--- src/rtl/axi_tagctrl_r.sv ---
// Read-response half of the CHERI tag controller: merges tag-cache words with
// memory R beats and returns a tagged R stream under the original transaction ID.
module axi_tagctrl_r #(
    parameter int unsigned AxiIdWidth   = 4,
    parameter int unsigned AxiAddrWidth = 64,
    parameter int unsigned AxiDataWidth = 128,
    parameter int unsigned CapSize      = 128,
    parameter int unsigned TagBlockSize = 64
) (
    input  logic                    clk_i,
    input  logic                    rst_ni,
    input  logic                    desc_valid_i,
    output logic                    desc_ready_o,
    input  logic [AxiIdWidth-1:0]   desc_id_i,
    input  logic [AxiAddrWidth-1:0] desc_addr_i,
    input  logic [7:0]              desc_len_i,
    input  logic [2:0]              desc_size_i,
    input  logic [7:0]              desc_tag_len_i,
    input  logic                    tag_valid_i,
    output logic                    tag_ready_o,
    input  logic [TagBlockSize-1:0] tag_data_i,
    input  logic [1:0]              tag_resp_i,
    input  logic                    tag_last_i,
    input  logic                    mem_r_valid_i,
    output logic                    mem_r_ready_o,
    input  logic [AxiDataWidth-1:0] mem_r_data_i,
    input  logic [1:0]              mem_r_resp_i,
    input  logic                    mem_r_last_i,
    output logic                    slv_r_valid_o,
    input  logic                    slv_r_ready_i,
    output logic [AxiIdWidth-1:0]   slv_r_id_o,
    output logic [AxiDataWidth-1:0] slv_r_data_o,
    output logic [1:0]              slv_r_resp_o,
    output logic                    slv_r_last_o,
    output logic                    slv_r_user_o,
    output logic                    protocol_err_o
);
    localparam int unsigned CapOffW  = $clog2(CapSize / 8);
    localparam int unsigned TagIdxW  = $clog2(TagBlockSize);
    localparam int unsigned BlkLsb   = $clog2(TagBlockSize * CapSize / 8);
    localparam int unsigned TagCntW  = 9;

    typedef enum logic [1:0] {IDLE, TAG, STREAM, DRAIN} state_e;

    state_e                  state_q;
    logic [AxiIdWidth-1:0]   id_q;
    logic [AxiAddrWidth-1:0] addr_q;
    logic [7:0]              len_q;
    logic [2:0]              size_q;
    logic [7:0]              tag_len_q;
    logic [7:0]              beat_cnt_q;
    logic [TagCntW-1:0]      tag_cnt_q;
    logic                    tag_err_q;
    logic [1:0]              tag_resp_q;
    logic [TagBlockSize-1:0] tag_buf_q;
    logic                    out_valid_q;
    logic [AxiIdWidth-1:0]   out_id_q;
    logic [AxiDataWidth-1:0] out_data_q;
    logic [1:0]              out_resp_q;
    logic                    out_last_q;
    logic                    out_user_q;
    logic                    perr_q;

    logic [TagIdxW-1:0]      cap_idx;
    logic [AxiAddrWidth-1:0] addr_step;
    logic [AxiAddrWidth-1:0] next_addr;
    logic                    blk_change;
    logic                    beat_last;
    logic                    tag_cnt_last;
    logic                    tag_cnt_full;
    logic [1:0]              tag_resp_eff;
    logic [1:0]              beat_resp;
    logic                    desc_hs;
    logic                    tag_hs;
    logic                    mem_hs;

    // Address walk and tag-block bookkeeping for the beat currently in flight.
    assign cap_idx      = addr_q[CapOffW +: TagIdxW];
    assign addr_step    = AxiAddrWidth'(1) << size_q;
    assign next_addr    = (addr_q & ~(addr_step - AxiAddrWidth'(1))) + addr_step;
    assign blk_change   = next_addr[AxiAddrWidth-1:BlkLsb] != addr_q[AxiAddrWidth-1:BlkLsb];
    assign beat_last    = beat_cnt_q == len_q;
    assign tag_cnt_last = tag_cnt_q == {1'b0, tag_len_q};
    assign tag_cnt_full = tag_cnt_q == ({1'b0, tag_len_q} + TagCntW'(1));
    assign tag_resp_eff = tag_err_q ? tag_resp_q : 2'b00;
    assign beat_resp    = (mem_r_resp_i > tag_resp_eff) ? mem_r_resp_i : tag_resp_eff;

    assign desc_ready_o  = state_q == IDLE;
    assign tag_ready_o   = (state_q == TAG) || (state_q == DRAIN);
    assign mem_r_ready_o = (state_q == STREAM) && (!out_valid_q || slv_r_ready_i);

    assign desc_hs = desc_valid_i && desc_ready_o;
    assign tag_hs  = tag_valid_i && tag_ready_o;
    assign mem_hs  = mem_r_valid_i && mem_r_ready_o;

    assign slv_r_valid_o  = out_valid_q;
    assign slv_r_id_o     = out_id_q;
    assign slv_r_data_o   = out_data_q;
    assign slv_r_resp_o   = out_resp_q;
    assign slv_r_last_o   = out_last_q;
    assign slv_r_user_o   = out_user_q;
    assign protocol_err_o = perr_q;

    always_ff @(posedge clk_i or negedge rst_ni) begin
        if (!rst_ni) begin
            state_q     <= IDLE;
            id_q        <= '0;
            addr_q      <= '0;
            len_q       <= '0;
            size_q      <= '0;
            tag_len_q   <= '0;
            beat_cnt_q  <= '0;
            tag_cnt_q   <= '0;
            tag_err_q   <= 1'b0;
            tag_resp_q  <= '0;
            tag_buf_q   <= '0;
            out_valid_q <= 1'b0;
            out_id_q    <= '0;
            out_data_q  <= '0;
            out_resp_q  <= '0;
            out_last_q  <= 1'b0;
            out_user_q  <= 1'b0;
            perr_q      <= 1'b0;
        end else begin
            perr_q <= (mem_hs && (mem_r_last_i != beat_last)) ||
                      (tag_hs && (tag_last_i != tag_cnt_last));

            // Single-entry output register; a reload wins over the drain.
            if (mem_hs) begin
                out_valid_q <= 1'b1;
                out_id_q    <= id_q;
                out_data_q  <= mem_r_data_i;
                out_resp_q  <= beat_resp;
                out_last_q  <= beat_last;
                out_user_q  <= tag_err_q ? 1'b0 : tag_buf_q[cap_idx];
            end else if (slv_r_ready_i) begin
                out_valid_q <= 1'b0;
            end

            case (state_q)
                IDLE: begin
                    if (desc_hs) begin
                        id_q       <= desc_id_i;
                        addr_q     <= desc_addr_i;
                        len_q      <= desc_len_i;
                        size_q     <= desc_size_i;
                        tag_len_q  <= desc_tag_len_i;
                        beat_cnt_q <= '0;
                        tag_cnt_q  <= '0;
                        tag_err_q  <= 1'b0;
                        tag_resp_q <= '0;
                        state_q    <= TAG;
                    end
                end
                TAG: begin
                    if (tag_hs) begin
                        tag_buf_q <= tag_data_i;
                        tag_cnt_q <= tag_cnt_q + TagCntW'(1);
                        if (tag_resp_i != 2'b00) begin
                            tag_err_q  <= 1'b1;
                            tag_resp_q <= tag_resp_i;
                        end
                        state_q <= STREAM;
                    end
                end
                STREAM: begin
                    if (mem_hs) begin
                        addr_q     <= next_addr;
                        beat_cnt_q <= beat_cnt_q + 8'd1;
                        if (beat_last) begin
                            state_q <= tag_cnt_full ? IDLE : DRAIN;
                        end else if (blk_change) begin
                            state_q <= TAG;
                        end
                    end
                end
                DRAIN: begin
                    // Unused trailing tag words are swallowed so the tag stream stays aligned.
                    if (tag_hs) begin
                        tag_cnt_q <= tag_cnt_q + TagCntW'(1);
                        if (tag_cnt_last) begin
                            state_q <= IDLE;
                        end
                    end
                end
                default: state_q <= IDLE;
            endcase
        end
    end
endmodule

--- config.mk ---
export PLATFORM = ihp-sg13g2
export DESIGN_NAME = axi_tagctrl_r
export DESIGN_NICKNAME = d
export VERILOG_FILES = /design/src/rtl/axi_tagctrl_r.sv
export SDC_FILE = /design/constraint.sdc
export NUM_CORES = 1
export LEC_CHECK = 0
export BUFFER_PORTS_ARGS = -buffer_cell sg13g2_buf_4
export CELL_PAD_IN_SITES_DETAIL_PLACEMENT = 0
export CELL_PAD_IN_SITES_GLOBAL_PLACEMENT = 1
export CORE_MARGIN = 25
export CORE_UTILIZATION = 40
export DETAILED_ROUTE_END_ITERATION = 10
export PLACE_DENSITY = 0.83
export RECOVER_POWER = 100
export SYNTH_ARGS = -nofsm -noshare
export SYNTH_HDL_FRONTEND = slang
export SYNTH_SLANG_ARGS = --single-unit
--- constraint.sdc ---
create_clock -name clk_i -period 1.5 [get_ports clk_i]
set_input_delay 0.15 -clock clk_i [delete_from_list [all_inputs] [get_ports clk_i]]
set_output_delay 0.15 -clock clk_i [all_outputs]
set_load 0.005 [all_outputs]
==> results_dict.tcl, run 1 <==
set metrics [dict create \
    status "completed" \
    syn_avg_cell_area_um2 24.6 \
    synth.top_cell.area_share_pct 60.5 \
    p_sw_mw 5.80 \
    clock-sinks 257 \
    rsz0062_at_grt "no" \
    fp.coreArea_mm2 0.0507 \
    wl_um 49100 \
    pwr_density_cell_mw_per_mm2 980 \
    fmax_mhz 730 \
    ant_nets 0 \
    firstDrtPassIters 4 \
    power_mw 28.0 \
    dp_slack_ps 122 \
    power.leakage_nw 1630 \
    arrival_ps 1550 \
    gp_congestion 0.594 \
    synthCells 847 \
    ys_warn_count 1 \
    worst_ep_required_time_ps 1680 \
    drv_fanout 0 \
    tightest_slew_ps 345 \
    worst-path-buf-inv 2 \
    start_util_pct 41.0 \
    ys_seq_area_share_pct 60.5 \
    r2r_slack_ps 130 \
    fin_skew_ps 5.57 \
    row_count 59 \
    setup_ws_ps 130 \
    clock_path_buffers 3 \
    path_clk_slew_ps 30 \
    root_buffer "buf_8" \
    max_stage_delay_ps 260 \
    grt_pass1_wl_um 70300 \
    gr-total-overflow 0 \
    syn2layout_area_growth_pct 37.4 \
    layout.nets 1627 \
    max-slew-margin-rel_pct 86.3 \
    grt_util_all_layers_pct 8.14 \
    r2r_end "slv_r_data_o[69]$_DFFE_PN0P_" \
    cts_setup_buffers 0 \
    grt_pass1_vias 8737 \
    reg2reg_from "state_q[0]$_DFFE_PN0P_" \
    grt_max_degree 9 \
    die_area_mm2 0.0773 \
    r2r_cells 5 \
    synth_area_mm2 0.0208 \
    maxCapViolations 0 \
    taps 0 \
    crit_family "buffers and inverters" \
    clkPwrFrac_pct 23.1 \
    cp.depth 5 \
    fin_crit_ps 1370 \
    hold_viol_final 0 \
    fp.dieH_um 278 \
    place_hpwl_um 40500 \
    antenna_found_initial 0 \
    diodes 0 \
    cpMostUsedCell "buf_1" \
    synthTopCellsByCount "dfrbpq_1 (257), mux2_1 (222), buf_2 (41)" \
    p_int_mw 22.2 \
    tns_ps 0 \
    portBuffers 377 \
    path_class "reg2reg" \
    slew_viol_final 0 \
    synth-seq-cells 257 \
    cts_buffers 42 \
    synth_area_leader_cell "dfrbpq_1" \
    irDropWorstVdd_uv 11400 \
    syn-num-nets 1138 \
    cp-endpoint "slv_r_data_o[69]$_DFFE_PN0P_" \
    startpoint_type "register" \
    num_vias 7994 \
    viasPerCell 5.95 \
    drive_gt1_share_pct 23.2 \
    combPwrFrac_pct 24.8 \
    min_path_type "in2reg" \
    cts_max_level 3 \
    swShare_pct 20.7 \
    drc 0 \
    finalSetupViolations 0 \
    avgRoutedWirePerCell_um 36.5 \
    synth.distinct_cells 36 \
    critPathLaunch "state_q[0]$_DFFE_PN0P_" \
    io_pins 432 \
    ys_top_cells_by_area "dfrbpq_1 (61%), mux2_1 (19%), mux4_1 (3.3%)" \
    cts_tree "done" \
    p_seq_share_pct 52.1 \
    yosysMostFrequentCell "dfrbpq_1" \
    fp.dieW_um 278 \
    post-route-period-util_pct 91.3 \
    clock_latency_ps 300 \
    drtIter0Drc 349 \
    cpMaxStageDelayCell "and3_1" \
    setup.worst_path.end_class "register" \
    crit_path_max_fanout 8 \
    synthFlopType "dfrbpq_1" \
    crit_chain "nor2b_2, and3_1, buf_1, buf_1, mux2_1" \
]
[tightest hold or removal path, cell delays in order]
cell and delay, ps:
buf_4 60, nand2_1 40, o21ai_1 40
[layout by cell type, fill, tap and decap left out, types with 5 or more instances in the layout]
cell / n
nand3_1: 18
buf_4: 238
a221oi_1: 6
dlygate4sd2_1: 110
a21oi_1: 23
and2_1: 14
nand3b_1: 5
nand2_1: 32
buf_8: 14
o21ai_1: 28
mux4_1: 18
nand2b_1: 9
mux2_1: 222
a22oi_1: 11
xnor2_1: 12
dfrbpq_1: 257
buf_1: 138
xor2_1: 25
buf_16: 41
nor2b_1: 8
nor3_1: 6
buf_2: 12
nor2_1: 33
dlygate4sd3_1: 5
nand4_1: 12
inv_1: 18
a21o_1: 5
[routing by layer]
metal	global-route usage (%)	vias up	routed length [µm]
Metal1	-	4226	-
Metal2	19.5	3686	25500
Metal3	13.5	82	22700
Metal4	0.0835	0	820
Metal5	0	-	0
[metrics by stage]
stage	hold WS, ps	cell area (µm²)	std cells	utilization (%)
global placement	278	26700	1287	52.6
CTS	2.62	28800	1341	56.8
floorplan	246	20800	847	-
finish	27.2	28600	1343	56.3
detailed placement	281	26700	1287	52.6
global route	0.697	28600	1343	56.3
[cell type report]
cell class	count	area [µm²]
Multi-Input combinational cell	510	7460
Clock inverter	1	5.44
Sequential cell	257	12600
Clock buffer	50	2070
Inverter	17	92.5
Timing Repair Buffer	508	6360
Fill cell	2549	22200
[sequential cells by signal (all words and copies together) (netlist names), 3 cells and up]
name,flops
len_q,8
tag_buf_q,64
slv_r_data_o,128
tag_len_q,8
id_q,4
beat_cnt_q,8
slv_r_id_o,4
addr_q,10
tag_cnt_q,9
size_q,3
[kinds of logic (layout without fill, tap and decap cells)]
group	Yosys count	count (layout)	share of synthesized area (%)
DFF	257	257	60.5
muxes	240	240	22.7
and+or+nand+nor	159	159	7.02
buffers and inverters	80	576	3.57
AOI/OAI and AO/OA	74	74	3.62
xor gates and xnor gates	37	37	2.58
[how the worst min path moves through the flow]
stage / slack [ps] / endpoint / cells past startpoint / start
2_1_floorplan: 250 / addr_q[0]$_DFFE_PN0P_ / 0 / rst_ni
3_5_place_dp: 280 / slv_r_last_o$_DFFE_PN0P_ / 2 / slv_r_last_o$_DFFE_PN0P_
6_report: 30 / tag_len_q[0]$_DFFE_PN0P_ / 3 / desc_tag_len_i[0]
4_1_cts: 3 / tag_len_q[0]$_DFFE_PN0P_ / 3 / desc_tag_len_i[0]
3_3_place_gp: 280 / slv_r_last_o$_DFFE_PN0P_ / 2 / slv_r_last_o$_DFFE_PN0P_
5_1_grt: 0.7 / slv_r_data_o[3]$_DFFE_PN0P_ / 2 / mem_r_data_i[3]
[timing repair]
| action | 4_1_cts | 5_1_grt |
|---|---|---|
| setup endpoints to repair | 0 | 1 |
| hold buffers | 3 | 2 |
| hold endpoints to repair | 3 | 2 |
| gates resized for setup | 0 | 1 |
[power by group through the flow]
stage / Combinational, mW / Clock, mW / Sequential, mW
after floorplan: 4.03 / 0 / 14.4
after global placement: 7.37 / 0 / 14.8
after detailed placement: 7.44 / 0 / 14.8
after CTS: 7.49 / 6.57 / 14.8
after global routing: 7.47 / 6.82 / 14.9
final: 6.93 / 6.48 / 14.6
(Power assumes the default switching activity.)
==> run 2: changes to the inputs <==
- ABC_AREA: not set -> 1
- PLACE_DENSITY: 0.83 -> 0.85
==> results_dict.tcl, run 2 <==
set metrics [dict create \
    viasPerCell 5.68 \
    yosysMostFrequentCell "dfrbpq_1" \
    max-slew-margin-rel_pct 87.9 \
    clock_path_buffers 3 \
    largest_reg_flops 128 \
    layout.nets 1884 \
    worst_ep_required_time_ps 1680 \
    cts_buffers 42 \
    antenna_found_initial 0 \
    pwr_density_cell_mw_per_mm2 973 \
    io_pins 432 \
    path_class "reg2reg" \
    setup_ws_ps -3.04 \
    place_inst 1450 \
    gp_congestion 0.620 \
    avgRoutedWirePerCell_um 32.7 \
    r2r_cells 16 \
    wl_metal4_um 649 \
    route.layer.metal2.wl_um 27900 \
    fin_crit_ps 1500 \
    start_util_pct 40.7 \
    synth.top_cell.area_share_pct 61.5 \
    ant_nets 0 \
    synth_area_leader_cell "dfrbpq_1" \
    firstDrtPassIters 4 \
    hold_path_depth 3 \
    fmax_mhz 665 \
    rsz0062_at_grt "yes" \
    diodes 0 \
    slew_viol_final 0 \
    irDropWorstVdd_uv 18500 \
    num_vias 9094 \
    place_hpwl_um 41600 \
    power.leakage_nw 1550 \
    final_cell_mix "dfrbpq_1 (252), buf_4 (241), buf_1 (210), mux2_1 (182), dlygate4sd2_1 (92)" \
    wl_um 52400 \
    metal3WireLength_um 23800 \
    worst_hold_slack_ps 29.2 \
    setup.worst_path.end_class "register" \
    drc 0 \
    synthCells 968 \
    synth-seq-cells 257 \
    grt_pass1_wl_um 74400 \
    tightest_slew_ps 303 \
    root_buffer "buf_8" \
    grt_max_degree 9 \
    ys_top_cells_by_area "dfrbpq_1 (62%), mux2_1 (16%), o21ai_1 (3.8%)" \
    taps 0 \
    synthFlopType "dfrbpq_1" \
    ys_seq_area_share_pct 61.5 \
    violations "negative setup slack" \
    fin_skew_ps 10.3 \
    r2r_slack_ps -3 \
    row_count 59 \
    path_clk_slew_ps 30 \
    r2r_end "state_q[0]$_DFFE_PN0P_" \
    arrival_ps 1680 \
    die_area_mm2 0.0763 \
    clock-sinks 257 \
    finalSetupViolations 1 \
    drive_gt1_share_pct 22.5 \
    ys_warn_count 1 \
    fp.dieH_um 276 \
    maxCapViolations 0 \
    cts_tree "done" \
    synthTopCellsByCount "dfrbpq_1 (257), mux2_1 (182), nand2_1 (91)" \
    drv_fanout 0 \
    gr-total-overflow 0 \
    crit_path_max_fanout 7 \
    fin_cells 1600 \
    status "finished, violations left" \
    post-route-period-util_pct 100 \
    synth_area_mm2 0.0205 \
    portBuffers 377 \
    register_area_mm2 0.0126 \
    syn2layout_area_growth_pct 45.9 \
    reg2reg_from "size_q[1]$_DFFE_PN0P_" \
    layout_commonest_cell "dfrbpq_1" \
    fillers 2476 \
    fp.coreArea_mm2 0.0503 \
    cts_max_level 3 \
    min_path_type "in2reg" \
    startpoint_type "register" \
    fp.dieW_um 276 \
    grt_pass1_vias 9445 \
    clock_latency_ps 310 \
    multiInputGateArea_mm2 0.00699 \
    syn_avg_cell_area_um2 21.1 \
    grt_util_all_layers_pct 8.60 \
    synth.distinct_cells 29 \
    syn-num-nets 1259 \
    hold_viol_final 0 \
    drtIter0Drc 416 \
    hold_end "tag_len_q[2]$_DFFE_PN0P_" \
    hold_start "desc_tag_len_i[2]" \
]
## run 2: cell count changes after synthesis, sizes merged, moves of 18 or more
cell | previous run | this run
mux4 | 18 | 0
inv | 17 | 79
mux2 | 222 | 182
o21ai | 28 | 85
nand3 | 18 | 46
nand2 | 34 | 105
a21oi | 24 | 48
## run 2: cell families (layout without fill, tap and decap cells)
logic type / count (synthesis) / in the layout / share of synthesized area [%]
mux: 182 / 182 / 16.1
simple gates: 224 / 224 / 9.17
compound gates: 148 / 148 / 6.77
flops: 257 / 257 / 61.5
buf+inv: 131 / 763 / 4.57
xor+xnor: 26 / 26 / 1.84
## run 2: how the worst max path moves through the flow
| stage | from | endpoint | slack [ps] | cells after the start |
|---|---|---|---|---|
| after floorplan | state_q[1]$_DFFE_PN0P_ | beat_cnt_q[7]$_DFFE_PN0P_ | 80 | 23 |
| after global placement | state_q[0]$_DFFE_PN0P_ | slv_r_data_o[3]$_DFFE_PN0P_ | -20 | 8 |
| after detailed placement | state_q[0]$_DFFE_PN0P_ | slv_r_data_o[10]$_DFFE_PN0P_ | -80 | 8 |
| after CTS | state_q[0]$_DFFE_PN0P_ | slv_r_data_o[35]$_DFFE_PN0P_ | 2 | 8 |
| after global routing | size_q[1]$_DFFE_PN0P_ | state_q[0]$_DFFE_PN0P_ | -150 | 16 |
| final | size_q[1]$_DFFE_PN0P_ | state_q[0]$_DFFE_PN0P_ | -3 | 16 |
## run 2: worst max-delay path, cell delays in order, from the launching register on
cell and delay (ps):
dfrbpq_2 220, inv_1 60, nand2b_1 60, nand2_2 60, o21ai_1 160, nand2_2 100, nand2_2 50, nand2_2 50
nand3_1 50, nand3_1 120, nand2_2 60, nand4_1 90, buf_2 120, nand2_2 50, nand2_2 50, nand2_1 40
nand2_1 50
## run 2: cell type report
class                   instances  share of cell area (%)
inverters                      79                    1.55
multi-input cells             580                    23.4
flip-flops and latches        257                    42.2
clock inverters                 1                  0.0182
clock buffers                  50                    6.94
repair buffers                633                    25.9
## run 2: per-stage QoR
step / cell area [µm²] / utilization, % / setup TNS (ps) / total power, mW / setup WS [ps]
floorplan: 20500 / - / 0 / 18.7 / 83.5
global placement: 26700 / 53.1 / -570 / 22.8 / -21.5
detailed placement: 26700 / 53.1 / -4010 / 23.0 / -79.7
CTS: 29200 / 58.1 / 0 / 29.7 / 2.49
global route: 29900 / 59.4 / -609 / 30.4 / -150
finish: 29900 / 59.4 / -3.04 / 29.1 / -3.04
## run 2: where the power goes
group / switching [mW] / internal (mW) / total [mW]
combinational: 3.52 / 4.28 / 7.80
sequential: 1.04 / 13.7 / 14.8
clock: 2.09 / 4.39 / 6.49
## run 2: repair_timing
item | in CTS | in global routing
hold buffers | 23 | 48
setup buffers | 1 | 27
endpoints found under the setup margin | 85 | 106
pin swaps | 1 | 14
hold endpoints to repair | 23 | 48
gates resized for setup | 13 | 18
## run 2: layer usage
metal | global-route usage (%) | vias to the layer above | part of all wire, %
Metal4 | 0 | 0 | 1.2
Metal2 | 20.8 | 4226 | 53
Metal1 | - | 4763 | -
Metal3 | 14.3 | 105 | 46
Metal5 | 0 | - | 0
==> run 3: changes to the inputs <==
- RECOVER_POWER: 100 -> 50
==> results_dict.tcl, run 3 (synthesis gave the netlist of run 2 again) <==
set metrics [dict create \
    status "finished, violations left" \
    violations "negative setup slack" \
    fillers 2456 \
    power.leakage_nw 1550 \
    pwr_density_cell_mw_per_mm2 981 \
    grt_util_all_layers_pct 8.60 \
    cts_max_level 3 \
    setup_ws_ps -4.37 \
    fp.coreArea_mm2 0.0503 \
    place_hpwl_um 41600 \
    fin_crit_ps 1500 \
    taps 0 \
    io_pins 432 \
    clock-sinks 257 \
    grt_pass1_vias 9445 \
    layout_commonest_cell "buf_4" \
    arrival_ps 1680 \
    fmax_mhz 665 \
    drc 0 \
    tightest_slew_ps 323 \
    drive_gt1_share_pct 27.1 \
    viasPerCell 5.66 \
    r2r_cells 16 \
    crit_path_max_fanout 7 \
    place_inst 1450 \
    slew_viol_final 0 \
    fin_skew_ps 10.6 \
    diodes 0 \
    drtIter0Drc 392 \
    num_vias 9057 \
    wl_metal4_um 436 \
    setup.worst_path.end_class "register" \
    grt_max_degree 9 \
    clock_latency_ps 300 \
    fp.dieH_um 276 \
    path_clk_slew_ps 30 \
    largest_reg_flops 128 \
    final_cell_mix "buf_4 (314), dfrbpq_1 (252), buf_1 (187), mux2_1 (182), nand2_1 (86)" \
    irDropWorstVdd_uv 18300 \
    final_core_util_pct 59.7 \
    fp.dieW_um 276 \
    row_count 59 \
    grt_pass1_wl_um 74400 \
    rsz0062_at_grt "yes" \
    place_area_mm2 0.0267 \
    clock_path_buffers 3 \
    wl_um 52400 \
    portBuffers 377 \
    fin_cells 1600 \
    hold_path_depth 3 \
    min_path_type "in2reg" \
    path_class "reg2reg" \
    startpoint_type "register" \
    syn2layout_area_growth_pct 46.8 \
    layout.nets 1884 \
    root_buffer "buf_8" \
    gr-total-overflow 0 \
    maxCapViolations 0 \
    cts_buffers 42 \
    drv_fanout 0 \
    route.layer.metal2.wl_um 28100 \
    die_area_mm2 0.0763 \
    hold_viol_final 0 \
    ant_nets 0 \
    start_util_pct 40.7 \
    avgRoutedWirePerCell_um 32.8 \
    max-slew-margin-rel_pct 87.1 \
    design_area_mm2 0.0300 \
    antenna_found_initial 0 \
    cts_tree "done" \
    gp_congestion 0.620 \
    finalSetupViolations 1 \
    worst_ep_required_time_ps 1680 \
    firstDrtPassIters 4 \
    metal3WireLength_um 23800 \
    tns_ps -4.37 \
    post-route-period-util_pct 100 \
]
-- run 3: cell count changes in the layout (fill, tap and decap cells not counted), sizes merged --
cell and delta:
buf +50, dlygate4sd2 -50
-- run 3: worst max-delay path: stages, from the launching register on --
cell      delay (ps)
dfrbpq_2         220
inv_1             60
nand2b_1          60
nand2_2           60
o21ai_1          160
nand2_2          100
nand2_2           50
nand2_2           50
nand3_1           50
nand3_1          120
nand2_2           60
nand4_1           90
buf_2            120
nand2_2           50
nand2_2           50
nand2_1           40
nand2_1           50
-- run 3: layout make-up --
type / count / area, µm² / share of cell area, %
flip-flops and latches: 257 / 12600 / 41.9
multi-input cells: 580 / 6990 / 23.3
clock inverters: 1 / 5.44 / 0.0181
inverters: 79 / 464 / 1.55
clock buffers: 50 / 2070 / 6.90
repair buffers: 633 / 7910 / 26.3
-- run 3: power by group --
group	internal, mW	switching (mW)
registers	13.7	1.12
logic	4.57	3.53
clock network	4.39	2.10
-- run 3: repair_timing --
item	4_1_cts	5_1_grt
setup endpoints to repair	85	106
hold buffers	23	48
resized for setup	13	18
setup buffers	1	27
pin swaps	1	14
hold endpoints to repair	23	48
-- run 3: path summary, 6_finish.rpt --
check	from	to	slack (ps)
max	size_q[1]$_DFFE_PN0P_	state_q[0]$_DFFE_PN0P_	-4
min	desc_tag_len_i[2]	tag_len_q[2]$_DFFE_PN0P_	30
max reg2reg	size_q[1]$_DFFE_PN0P_	state_q[0]$_DFFE_PN0P_	-4
min reg2reg	addr_q[0]$_DFFE_PN0P_	addr_q[0]$_DFFE_PN0P_	290
max in group asynchronous	rst_ni	tag_buf_q[21]$_DFFE_PN0P_	440
min in group asynchronous	rst_ni	tag_buf_q[22]$_DFFE_PN0P_	280
-- run 3: per-layer routing --
metal / share of wire [%] / up-vias / global-route usage, %
Metal3: 46 / 83 / 14.3
Metal5: 0.0038 / - / 0
Metal4: 0.83 / 2 / 0
Metal2: 54 / 4205 / 20.8
Metal1: - / 4767 / -
-- run 3: through the flow --
step	setup slack, ps	hold WS [ps]	power [mW]
after floorplan	83.5	247	18.7
after global placement	-21.5	282	22.8
after detailed placement	-79.7	288	23.0
after CTS	2.49	0.233	29.7
after global routing	-150	-0.0285	30.7
final	-4.37	26.6	29.5
